===== config.mk =====
export PLATFORM = asap7
export DESIGN_NAME = jt900h_dmasch_flat
export DESIGN_NICKNAME = d
export VERILOG_FILES = /design/src/rtl/jt900h_dmasch_if.sv /design/src/rtl/jt900h_dmasch.sv /design/src/flat_wrapper.sv
export SDC_FILE = /design/constraint.sdc
export NUM_CORES = 1
export LEC_CHECK = 0
export ABC_CLOCK_PERIOD_IN_PS = 400
export BUFFER_PORTS_ARGS = -buffer_cell BUFx3_ASAP7_75t_R
export CAP_MARGIN = 25
export CORE_MARGIN = 1
export CORE_UTILIZATION = 53
export CORNER = WC
export DETAILED_ROUTE_END_ITERATION = 8
export HOLD_SLACK_MARGIN = 12.0
export MAX_ROUTING_LAYER = M5
export PLACE_DENSITY = 0.78
export SETUP_SLACK_MARGIN = 50.0
export SKIP_LAST_GASP = 1
export SLEW_MARGIN = 10
export SYNTH_ARGS = -nofsm -noshare
export SYNTH_HDL_FRONTEND = slang
export SYNTH_SLANG_ARGS = --single-unit
export TNS_END_PERCENT = 30

===== constraint.sdc =====
# times in ps, capacitances in fF
create_clock -name clk -period 400 [get_ports clk]
set_input_delay 40 -clock clk [delete_from_list [all_inputs] [get_ports clk]]
set_output_delay 40 -clock clk [all_outputs]
set_load 0.5 [all_outputs]

===== src/rtl/jt900h_dmasch_if.sv =====
// Bus between the micro-DMA scheduler and its surroundings: trigger/config
// inputs, sequencer handshake and per-channel status.
interface jt900h_dmasch_if #(
    parameter int VW = 8
);
    logic          vec_stb;
    logic [VW-1:0] vec;
    logic          cfg_we;
    logic [1:0]    cfg_ch;
    logic [VW-1:0] cfg_vec;
    logic          dma_req;
    logic [1:0]    dmach;
    logic          dma_ack;
    logic          xfer_end;
    logic          dma_done;
    logic          busy;
    logic [3:0]    pend;
    logic [3:0]    end_irq;

    modport master (
        output vec_stb, vec, cfg_we, cfg_ch, cfg_vec, dma_ack, xfer_end, dma_done,
        input  dma_req, dmach, busy, pend, end_irq
    );

    modport slave (
        input  vec_stb, vec, cfg_we, cfg_ch, cfg_vec, dma_ack, xfer_end, dma_done,
        output dma_req, dmach, busy, pend, end_irq
    );
endinterface


===== src/rtl/jt900h_dmasch.sv =====
// Micro-DMA channel scheduler: start vectors, pending triggers, arbitration and
// end-of-count interrupts. Define JT900H_DMA_RR_EN for round-robin arbitration.
module jt900h_dmasch #(
    parameter int VW  = 8,
    parameter int GAP = 1
) (
    input  logic              rst,
    input  logic              clk,
    input  logic              cen,
    jt900h_dmasch_if.slave    bus
);
    localparam logic [1:0] ST_IDLE = 2'd0;
    localparam logic [1:0] ST_REQ  = 2'd1;
    localparam logic [1:0] ST_XFER = 2'd2;
    localparam logic [1:0] ST_GAP  = 2'd3;
    localparam logic [3:0] GAP_LD  = 4'(GAP);

    logic [VW-1:0] svec_q [4];
    logic [VW-1:0] svec_d [4];
    logic [3:0]    pend_q, pend_d;
    logic [3:0]    irq_q, irq_d;
    logic [1:0]    st_q, st_d;
    logic [1:0]    ch_q, ch_d;
    logic          req_q, req_d;
    logic          busy_q, busy_d;
    logic [3:0]    gap_q, gap_d;
`ifdef JT900H_DMA_RR_EN
    logic [1:0]    last_q, last_d;
    logic [1:0]    rr_idx;
`endif

    logic [3:0]    hit;
    logic [3:0]    cfg_sel;
    logic [3:0]    avail;
    logic [1:0]    pick;
    logic          pick_vld;
    logic          active;

    always_comb begin
        hit = '0;
        for (int unsigned n = 0; n < 4; n++) begin
            hit[n] = bus.vec_stb && (svec_q[n] != '0) && (svec_q[n] == bus.vec);
        end
        cfg_sel = bus.cfg_we ? (4'b0001 << bus.cfg_ch) : '0;
        // a channel being reconfigured this cycle must not be granted
        avail   = pend_q & ~cfg_sel;
        active  = (st_q == ST_REQ) || (st_q == ST_XFER);
    end

    always_comb begin
        pick     = '0;
        pick_vld = 1'b0;
`ifdef JT900H_DMA_RR_EN
        rr_idx   = '0;
        for (int unsigned i = 0; i < 4; i++) begin
            rr_idx = last_q + 2'(i + 1);
            if (!pick_vld && avail[rr_idx]) begin
                pick     = rr_idx;
                pick_vld = 1'b1;
            end
        end
`else
        for (int unsigned i = 0; i < 4; i++) begin
            if (!pick_vld && avail[i]) begin
                pick     = 2'(i);
                pick_vld = 1'b1;
            end
        end
`endif
    end

    always_comb begin
        svec_d = svec_q;
        pend_d = pend_q | hit;
        st_d   = st_q;
        ch_d   = ch_q;
        req_d  = req_q;
        busy_d = busy_q;
        irq_d  = '0;
        gap_d  = gap_q;
`ifdef JT900H_DMA_RR_EN
        last_d = last_q;
`endif
        case (st_q)
            ST_IDLE: begin
                if (pick_vld) begin
                    ch_d  = pick;
                    req_d = 1'b1;
                    st_d  = ST_REQ;
`ifdef JT900H_DMA_RR_EN
                    last_d = pick;
`endif
                end
            end
            ST_REQ: begin
                if (bus.dma_ack) begin
                    req_d        = 1'b0;
                    busy_d       = 1'b1;
                    pend_d[ch_q] = hit[ch_q];
                    st_d         = ST_XFER;
                end
            end
            ST_XFER: begin
                if (bus.dma_done) begin
                    svec_d[ch_q] = '0;
                    irq_d[ch_q]  = 1'b1;
                    busy_d       = 1'b0;
                    gap_d        = GAP_LD;
                    st_d         = ST_GAP;
                end else if (bus.xfer_end) begin
                    busy_d = 1'b0;
                    gap_d  = GAP_LD;
                    st_d   = ST_GAP;
                end
            end
            default: begin
                if (gap_q == '0) begin
                    st_d = ST_IDLE;
                end else begin
                    gap_d = gap_q - 4'd1;
                end
            end
        endcase
        // config write overrides any trigger on the same channel, except the one in service
        if (bus.cfg_we) begin
            svec_d[bus.cfg_ch] = bus.cfg_vec;
            if (!(active && (bus.cfg_ch == ch_q))) begin
                pend_d[bus.cfg_ch] = 1'b0;
            end
        end
    end

    always_ff @(posedge clk or posedge rst) begin
        if (rst) begin
            for (int unsigned n = 0; n < 4; n++) begin
                svec_q[n] <= '0;
            end
            pend_q <= '0;
            irq_q  <= '0;
            st_q   <= ST_IDLE;
            ch_q   <= '0;
            req_q  <= 1'b0;
            busy_q <= 1'b0;
            gap_q  <= '0;
`ifdef JT900H_DMA_RR_EN
            last_q <= 2'd3;
`endif
        end else if (cen) begin
            svec_q <= svec_d;
            pend_q <= pend_d;
            irq_q  <= irq_d;
            st_q   <= st_d;
            ch_q   <= ch_d;
            req_q  <= req_d;
            busy_q <= busy_d;
            gap_q  <= gap_d;
`ifdef JT900H_DMA_RR_EN
            last_q <= last_d;
`endif
        end
    end

    assign bus.dma_req = req_q;
    assign bus.dmach   = ch_q;
    assign bus.busy    = busy_q;
    assign bus.pend    = pend_q;
    assign bus.end_irq = irq_q;
endmodule


===== src/flat_wrapper.sv =====
// flat-port wrapper written by rule: the top's interface ports become plain ports
module jt900h_dmasch_flat 
#(
    parameter int VW  = 8,
    parameter int GAP = 1
)
  (rst, clk, cen, bus_vec_stb, bus_vec, bus_cfg_we, bus_cfg_ch, bus_cfg_vec, bus_dma_ack, bus_xfer_end, bus_dma_done, bus_dma_req, bus_dmach, bus_busy, bus_pend, bus_end_irq);
  jt900h_dmasch_if #(.VW(VW)) bus_i ();
  input  logic rst;
  input  logic clk;
  input  logic cen;
  input wire logic [$bits(bus_i.vec_stb)-1:0] bus_vec_stb;
  input wire logic [$bits(bus_i.vec)-1:0] bus_vec;
  input wire logic [$bits(bus_i.cfg_we)-1:0] bus_cfg_we;
  input wire logic [$bits(bus_i.cfg_ch)-1:0] bus_cfg_ch;
  input wire logic [$bits(bus_i.cfg_vec)-1:0] bus_cfg_vec;
  input wire logic [$bits(bus_i.dma_ack)-1:0] bus_dma_ack;
  input wire logic [$bits(bus_i.xfer_end)-1:0] bus_xfer_end;
  input wire logic [$bits(bus_i.dma_done)-1:0] bus_dma_done;
  output wire logic [$bits(bus_i.dma_req)-1:0] bus_dma_req;
  output wire logic [$bits(bus_i.dmach)-1:0] bus_dmach;
  output wire logic [$bits(bus_i.busy)-1:0] bus_busy;
  output wire logic [$bits(bus_i.pend)-1:0] bus_pend;
  output wire logic [$bits(bus_i.end_irq)-1:0] bus_end_irq;
  assign bus_i.vec_stb = bus_vec_stb;
  assign bus_i.vec = bus_vec;
  assign bus_i.cfg_we = bus_cfg_we;
  assign bus_i.cfg_ch = bus_cfg_ch;
  assign bus_i.cfg_vec = bus_cfg_vec;
  assign bus_i.dma_ack = bus_dma_ack;
  assign bus_i.xfer_end = bus_xfer_end;
  assign bus_i.dma_done = bus_dma_done;
  assign bus_dma_req = bus_i.dma_req;
  assign bus_dmach = bus_i.dmach;
  assign bus_busy = bus_i.busy;
  assign bus_pend = bus_i.pend;
  assign bus_end_irq = bus_i.end_irq;
  jt900h_dmasch #(.VW(VW), .GAP(GAP)) u_core (.rst(rst), .clk(clk), .cen(cen), .bus(bus_i));
endmodule

==> results of run 1 <==
[worst paths after layout]
path / from / to / slack (ps) / cells past startpoint
setup / recovery: u_core.st_q[1] / u_core.bus.pend[1] / 7 / 5
hold / removal: bus_vec[0] / u_core.bus.pend[0] / 18 / 4
setup reg to reg: u_core.st_q[1] / u_core.bus.pend[1] / 7 / 5
hold reg to reg: u_core.gap_q[3] / u_core.gap_q[3] / 84 / 1
max in group asynchronous: rst / u_core.svec_q[8] / 238 / 5
min in group asynchronous: rst / u_core.gap_q[0] / 32 / 4
[area by class of cell]
type | instances | area [µm²]
fill | 407 | 27.5
multi-input combinational | 171 | 20.4
sequential | 50 | 19.0
timing repair buffer | 94 | 7.76
inverter | 54 | 2.46
tie | 50 | 2.19
tap | 66 | 1.92
clock buffer | 6 | 0.539
clock inverter | 1 | 0.0729
[per-layer routing]
metal / part of all wire, % / GRT usage [%] / wire length (µm) / up-vias
M1: - / - / - / 1232
M3: 52 / 19.6 / 494 / 255
M7: 0 / - / 0 / -
M6: 0 / - / 0 / 0
M4: 14 / 3.20 / 135 / 37
M5: 3.3 / 2.71 / 32 / 0
M2: 31 / 20.4 / 294 / 1809
[critical path: stages (launching register included)]
cell	delay [ps]
DFFASRHQNx1	117
XNOR2x1	44
OR3x2	70
AND2x2	41
OR5x1	75
NAND2x1	20
[logic make-up (layout without fill, tap and decap cells)]
kind of cell	after synthesis	after routing	share of synthesized area [%]
xor gates and xnor gates	35	35	12.9
and+or+nand+nor	64	64	13.6
DFF	50	50	41.9
AOI/OAI and AO/OA	72	72	18.2
buffers and inverters	101	155	13.3
other	1	50	0.0968
[flip-flops by register name, summed over array words and instances, names as in the netlist]
signal and cells:
u_core.bus.dmach 2, u_core.bus.busy 1, u_core.gap_q 4, u_core.bus.end_irq 4
u_core.st_q 2, u_core.svec_q 32, u_core.bus.dma_req 1, u_core.bus.pend 4
[placed cells by master (no fill, tap or decap), types with 8 or more instances in the layout]
cell type    Yosys  final
AND3x1          13     11
AO21x1          13     13
AO32x1          38     38
BUFx2           43     51
BUFx3            2     44
DFFASRHQNx1     50     50
INVx1           52     50
NAND2x1         10     10
OR4x1            8      8
TIEHIx1          1     50
XNOR2x1         15     15
XNOR2x2         20     20
[per-stage QoR]
step / setup TNS, ps / std cells / util [%] / power (mW) / instance area, µm²
6_report: 0 / 492 / 66.3 / 0.461 / 54.3
5_1_grt: -3.00 / 492 / 66.3 / 0.477 / 54.3
4_1_cts: 0 / 484 / 65.5 / 0.452 / 53.5
3_5_place_dp: -0.0530 / 450 / 61.9 / 0.386 / 50.6
3_3_place_gp: 0 / 450 / 61.9 / 0.383 / 50.6
2_1_floorplan: 0 / 372 / - / 0.363 / 47.4
[power groups by stage]
stage	clock (mW)	combinational [mW]	sequential, mW
global placement	0	0.202	0.181
finish	0.0530	0.230	0.178
global route	0.0565	0.239	0.181
CTS	0.0532	0.220	0.178
detailed placement	0	0.204	0.182
floorplan	0	0.184	0.179
[timing repair]
action | CTS | global route
hold endpoints to repair | 57 | 2
gates resized for setup | 9 | 6
setup endpoints to repair | 47 | 49
hold buffers | 21 | 1
pin swaps | 3 | 9
setup buffers | 6 | 7
==> flow_metrics.py, run 1 <==
metrics = {
    "outcome": {
        "outcome": "complete, no violations",
    },
    "clock_network": {
        "clk_latency_ps": 89,
        "cts_root_buffer": "BUFx2",
        "htree_num_levels": 2,
        "cts_buffers": 5,
        "cts_tree": "done",
        "clk_pin_slew_ps": 72,
        "clock_path_buffers": 2,
        "clock_sinks": 50,
    },
    "final_layout": {
        "area_growth_syn_to_layout_pct": 20.0,
        "drive_above_1_share_pct": 33.8,
        "nets": 452,
        "n_antenna_cell": 0,
    },
    "pwr": {
        "powerDensity_nw_per_um2": 8490,
        "power.share.combinational_pct": 49.9,
        "power.switching_uw": 167,
        "ir_drop_mv": 2.27,
        "leakage_nw": 507,
        "p_int_uw": 293,
        "p_seq_share_pct": 38.6,
        "swShare_pct": 36.3,
        "pwr-share-clk_pct": 11.5,
    },
    "logic_synthesis": {
        "async_reset_ff_share_pct": 100,
        "synth_top_area_cell": "DFFASRHQNx1",
        "synth.area.top_cells": "DFFASRHQNx1 (42%), AO32x1 (9.8%), XNOR2x2 (7.1%)",
        "yosys.cell_count.top_type": "INVx1",
        "ys_ff_latch": 50,
        "synth_seq_area_share_pct": 41.9,
        "ys_types": 30,
        "syn_inst": 323,
        "synth_common_cells": "INVx1 (52), DFFASRHQNx1 (50), BUFx2 (43)",
        "synth_ff_type": "DFFASRHQNx1",
        "ys_warn_count": 1,
        "syn-cell-area_um2": 45.2,
        "postSynthAreaPerCell_um2": 0.140,
        "synth_top_area_share_pct": 41.9,
    },
    "timing": {
        "hold-worst-slack_ps": 17.8,
        "period_needed_ps": 393,
        "worst_slack_ps": 7.16,
        "fin_skew_ps": 13.1,
        "drv_slew": 0,
        "finalSetupViolCount": 0,
        "fin_crit_sh_pct": 98.2,
        "max_slew_margin_pct": 46.1,
        "hold_viol": 0,
        "worst_pin_slew_ps": 172,
        "rsz0062_at_grt": "yes",
        "clock.fmax_mhz": 2550,
    },
    "drt": {
        "postRouteAntennaNets": 0,
        "dr_total_vias": 3333,
        "drt-pass1-iter-count": 4,
        "wl_per_cell_um": 1.94,
        "vias_per_cell": 6.77,
        "wirelength_um": 956,
        "drtIter0Drc": 176,
        "drc": 0,
    },
    "grt": {
        "track_usage_pct": 12.3,
        "grt_overflow_total": 0,
        "grt_pass1_vias": 3095,
        "grt_pass1_wl_um": 1500,
        "grt_start_max_net_pins": 29,
    },
    "floorplanning": {
        "die_y_um": 11.2,
        "die_x_um": 11.2,
        "boundaryPins": 38,
        "rows": 33,
        "dieArea_um2": 126,
        "core_um2": 81.8,
        "floorplan.initialDensity_pct": 55.3,
    },
    "critical_path": {
        "crit_type": "register to register",
        "arrival_ps": 455,
        "start_kind": "register",
        "end_kind": "register",
        "cp.required_ps": 462,
        "path_max_fanout": 7,
    },
    "job": {
        "maxCapViolCount": 0,
    },
    "placed_design": {
        "dp_slack_ps": -0.0530,
        "hpwl_um": 693,
        "gp_congestion": 0.665,
        "io_buffer_count": 37,
    },
    "min_path": {
        "hold_class": "input pin to register",
    },
}
(Power assumes the default switching activity.)
==> run 2: changes to the inputs <==
--- a/config.mk
+++ b/config.mk
@@ -15,6 +15,7 @@
 export HOLD_SLACK_MARGIN = 12.0
 export MAX_ROUTING_LAYER = M5
 export PLACE_DENSITY = 0.78
+export RECOVER_POWER = 50
 export SETUP_SLACK_MARGIN = 50.0
 export SKIP_LAST_GASP = 1
 export SLEW_MARGIN = 10
==> run 2 against run 1 <==
Net effect:
- the flow now finishes with violations (max-slew violations)
- cell area decreased by 0.19%
- final cell count unchanged
- maximum frequency decreased by 0.33%
- clock skew about the same
- non-clock buffer count unchanged
- setup slack got worse by 1.3 ps
- global-route usage unchanged
- power about the same
- worst hold slack improved by 0.20 ps
- combinational power about the same
- sequential share of layout area increased by 0.066 points
==> flow_metrics.py, run 2 (same netlist as run 1, synthesis figures left out) <==
metrics = {
    "outcome": {
        "outcome": "complete, but fails checks",
        "violations": "max-slew violations",
    },
    "final_layout": {
        "n_antenna_cell": 0,
        "postLayoutCellArea_um2": 54.2,
        "regMostFlops": "u_core.svec_q",
        "final_util_pct": 66.2,
        "final_cell_mix": "BUFx2 (53), INVx1 (51), DFFASRHQNx1 (50), TIEHIx1 (50), BUFx3 (43)",
        "n_fill_cell": 408,
        "seqCellArea_um2": 19.0,
        "nets": 452,
        "multiInputGateArea_um2": 20.4,
        "layout_commonest_cell": "BUFx2",
        "largest_reg_flops": 32,
        "drive_above_1_share_pct": 33.6,
        "area_growth_syn_to_layout_pct": 19.8,
    },
    "critical_path": {
        "start_kind": "register",
        "crit_type": "register to register",
        "worst-r2r-setup-slack_ps": 6,
        "arrival_ps": 455,
        "end_kind": "register",
        "cp.required_ps": 461,
        "rr_worst_depth": 5,
        "path_max_fanout": 7,
    },
    "timing": {
        "worst_pin_slew_ps": 324,
        "fin_crit_sh_pct": 98.5,
        "period_needed_ps": 394,
        "max_slew_margin_pct": -1.37,
        "clock.fmax_mhz": 2540,
        "drv_slew": 24,
        "hold_viol": 0,
        "rsz0062_at_grt": "yes",
        "fin_skew_ps": 13.1,
        "finalSetupViolCount": 0,
    },
    "floorplanning": {
        "rows": 33,
        "dieArea_um2": 126,
        "die_x_um": 11.2,
        "die_y_um": 11.2,
        "core_um2": 81.8,
        "boundaryPins": 38,
        "floorplan.initialDensity_pct": 55.3,
    },
    "drt": {
        "drtIter0Drc": 151,
        "postRouteAntennaNets": 0,
        "drc": 0,
        "drt-pass1-iter-count": 4,
        "wl_per_cell_um": 1.95,
        "wirelength_um": 959,
        "dr_total_vias": 3374,
        "vias_per_cell": 6.86,
    },
    "min_path": {
        "whs_path_depth": 4,
        "hold_class": "input pin to register",
    },
    "pwr": {
        "power.share.combinational_pct": 49.9,
        "p_total_uw": 461,
        "p_int_uw": 293,
        "swShare_pct": 36.4,
        "leakage_nw": 504,
        "p_seq_share_pct": 38.6,
        "powerDensity_nw_per_um2": 8510,
        "ir_drop_mv": 2.28,
        "power.switching_uw": 168,
        "pwr-share-clk_pct": 11.5,
    },
    "placed_design": {
        "gp_congestion": 0.665,
        "placed_cell_area_um2": 50.6,
        "hpwl_um": 693,
        "io_buffer_count": 37,
    },
    "clock_network": {
        "clk_pin_slew_ps": 73,
        "cts_buffers": 5,
        "htree_num_levels": 2,
        "clk_latency_ps": 88,
        "cts_root_buffer": "BUFx2",
        "cts_tree": "done",
        "clock_path_buffers": 2,
        "clock_sinks": 50,
    },
    "grt": {
        "grt_pass1_vias": 3095,
        "track_usage_pct": 12.3,
        "grt_overflow_total": 0,
        "grt_start_max_net_pins": 29,
        "grt_pass1_wl_um": 1500,
    },
    "job": {
        "maxCapViolCount": 0,
    },
}
## run 2: metal layers
layer	up-vias	wire length, µm	GRT usage [%]
M5	0	31	2.71
M7	-	0	-
M2	1830	296	20.4
M6	0	0	-
M1	1232	-	-
M3	273	491	19.6
M4	39	140	3.20
## run 2: cell type report
type                       instances  area share [%]
inverter                          54            4.52
sequential                        50            35.0
clock inverter                     1           0.135
timing repair buffer              94            14.2
multi-input combinational        171            37.6
tap                               66            3.55
tie                               50            4.04
clock buffer                       6           0.996
## run 2: final timing paths
kind | to | start
setup / recovery | u_core.bus.pend[1] | u_core.st_q[1]
hold / removal | u_core.bus.pend[0] | bus_vec[0]
setup reg to reg | u_core.bus.pend[1] | u_core.st_q[1]
hold reg to reg | u_core.gap_q[3] | u_core.gap_q[3]
max in group asynchronous | u_core.svec_q[8] | rst
min in group asynchronous | u_core.gap_q[0] | rst
## run 2: through the flow
stage                     hold slack (ps)  worst slack (ps)  cells  TNS (ps)
final                                18.0              5.88    492         0
after global routing                 14.4             -3.00    492     -3.00
after CTS                            14.6              5.65    484         0
after detailed placement             86.4           -0.0530    450   -0.0530
after global placement               84.6              4.06    450         0
after floorplan                      66.4              15.4    372         0
## run 2: worst max-delay path, cell delays in order, from the launching register on
cell and delay [ps]:
DFFASRHQNx1 117, XNOR2x1 44, OR3x2 70, AND2x2 41, OR5x1 75, NAND2x1 20
## run 2: power groups by stage
stage	clock [mW]	combinational [mW]	sequential, mW
floorplan	0	0.184	0.179
global placement	0	0.202	0.181
detailed placement	0	0.204	0.182
CTS	0.0532	0.220	0.178
global route	0.0565	0.239	0.181
finish	0.0528	0.230	0.178
## run 2: what timing repair did
item,in CTS,in global routing
pin swaps,3,9
cloned,0,0
endpoints found under the setup margin,47,49
endpoints found under the hold margin,57,2
resized for setup,9,6
hold buffers,21,1
setup buffers,6,7
==> run 3: changes to the inputs <==
--- a/config.mk
+++ b/config.mk
@@ -11,6 +11,7 @@
 export CORE_MARGIN = 1
 export CORE_UTILIZATION = 53
 export CORNER = WC
+export CTS_BUF_LIST = BUFx8_ASAP7_75t_R BUFx16f_ASAP7_75t_R
 export DETAILED_ROUTE_END_ITERATION = 8
 export HOLD_SLACK_MARGIN = 12.0
 export MAX_ROUTING_LAYER = M5
==> run 3 against run 2 <==
Net effect:
- the run still ends with max-slew violations unresolved
- first-iteration DRC count decreased by 3.3%
- largest cell class unchanged
- power increased by 2.7%
- clock skew decreased by 8.8 ps
- combinational power decreased by 5%
- routed wire length decreased by 3.5%
- non-clock buffer count decreased by 18
- setup slack improved by 10 ps
- flip-flop and latch count unchanged
- final cell count decreased by 3.7%
==> flow_metrics.py, run 3 (same netlist as run 1, synthesis figures left out) <==
metrics = {
    "outcome": {
        "outcome": "complete, but fails checks",
        "violations": "max-slew violations",
    },
    "critical_path": {
        "end_kind": "register",
        "start_kind": "register",
        "cp.required_ps": 441,
        "arrival_ps": 425,
        "crit_type": "register to register",
        "path_max_fanout": 3,
    },
    "clock_network": {
        "cts_buffers": 5,
        "clock_path_buffers": 2,
        "cts_root_buffer": "BUFx8",
        "clk_pin_slew_ps": 26,
        "clk_latency_ps": 69,
        "clock_sinks": 50,
        "htree_num_levels": 2,
        "cts_tree": "done",
    },
    "final_layout": {
        "drive_above_1_share_pct": 30.4,
        "layout_commonest_cell": "INVx1",
        "multiInputGateArea_um2": 20.4,
        "nets": 434,
        "n_fill_cell": 430,
        "largest_reg_flops": 32,
        "final_cell_mix": "INVx1 (52), DFFASRHQNx1 (50), TIEHIx1 (50)",
        "n_antenna_cell": 0,
        "final_util_pct": 64.9,
        "instances_no_fill": 474,
        "regMostFlops": "u_core.svec_q",
        "area_growth_syn_to_layout_pct": 17.4,
        "seqCellArea_um2": 19.0,
    },
    "floorplanning": {
        "rows": 33,
        "die_x_um": 11.2,
        "die_y_um": 11.2,
        "dieArea_um2": 126,
        "core_um2": 81.8,
        "boundaryPins": 38,
        "floorplan.initialDensity_pct": 55.3,
    },
    "pwr": {
        "ir_drop_mv": 2.76,
        "leakage_nw": 489,
        "powerDensity_nw_per_um2": 8920,
    },
    "drt": {
        "postRouteAntennaNets": 0,
        "dr_total_vias": 3278,
        "drc": 0,
        "drtIter0Drc": 146,
        "wirelength_um": 925,
        "vias_per_cell": 6.92,
        "wl_per_cell_um": 1.95,
        "drt-pass1-iter-count": 4,
    },
    "timing": {
        "hold-worst-slack_ps": 12.1,
        "drv_slew": 24,
        "worst_pin_slew_ps": 321,
        "finalSetupViolCount": 0,
        "max_slew_margin_pct": -0.416,
        "fin_skew_ps": 4.35,
        "period_needed_ps": 384,
        "clock.fmax_mhz": 2600,
        "rsz0062_at_grt": "yes",
        "hold_viol": 0,
        "fin_crit_sh_pct": 96.0,
    },
    "placed_design": {
        "gp_congestion": 0.665,
        "io_buffer_count": 37,
        "post-place-cells": 450,
        "hpwl_um": 693,
    },
    "job": {
        "maxCapViolCount": 0,
    },
    "min_path": {
        "hold_class": "input pin to register",
    },
    "grt": {
        "track_usage_pct": 11.8,
        "grt_overflow_total": 0,
        "grt_pass1_wl_um": 1460,
        "grt_start_max_net_pins": 29,
        "grt_pass1_vias": 3040,
    },
}
run 3: cell count changes in the layout (fill, tap and decap cells not counted), sizes merged:
cell	before	now
BUF	100	82
run 3: routing by layer:
layer | GRT usage (%) | wire [µm] | part of all wire [%]
M2 | 19.7 | 294 | 32
M3 | 19.3 | 471 | 51
M4 | 2.81 | 128 | 14
M5 | 2.25 | 30 | 3.2
M6 | - | 0 | 0
M7 | - | 0 | 0
run 3: final cells by class:
class                   count  area share [%]
clock buffers               6            1.98
flip-flops and latches     50            35.7
tie cells                  50            4.12
well taps                  66            3.63
multi-input cells         171            38.4
inverters                  54            4.56
repair buffers             76            11.5
clock inverters             1           0.137
run 3: timing repair:
action / in CTS / in global routing
pin swaps: 5 / 3
resized for setup: 6 / 1
endpoints found under the hold margin: 47 / 0
hold buffers: 8 / 0
setup buffers: 5 / 4
setup endpoints to repair: 44 / 45
run 3: worst max-delay path, stage by stage (launching register included):
cell and delay [ps]:
DFFASRHQNx1 111, XNOR2x1 41, OR4x1 58, OR4x1 59, OR5x1 66, NAND2x1 21
run 3: path summary, 6_finish.rpt:
path	from	endpoint	slack, ps	depth (start not counted)
setup / recovery	u_core.svec_q[15]	u_core.bus.pend[2]	16	5
min in group asynchronous	rst	u_core.gap_q[1]	80	3
setup reg to reg	u_core.svec_q[15]	u_core.bus.pend[2]	16	5
hold / removal	bus_cfg_vec[3]	u_core.svec_q[27]	12	2
hold reg to reg	u_core.gap_q[3]	u_core.gap_q[3]	86	1
max in group asynchronous	rst	u_core.svec_q[0]	105	4
run 3: stage by stage:
stage	setup WS (ps)	power (mW)	setup TNS, ps	instance area, µm²
floorplan	15.4	0.363	0	47.4
global placement	4.06	0.383	0	50.6
detailed placement	-0.0530	0.386	-0.0530	50.6
CTS	16.3	0.470	0	52.9
global route	8.32	0.490	0	53.1
finish	16.0	0.473	0	53.1
run 3: power by group:
group          switching, mW  leakage [nW]  internal [mW]
Clock                 0.0363          20.9         0.0408
Combinational         0.0965           360          0.121
Sequential            0.0317           108          0.147
Total                  0.164           489          0.308
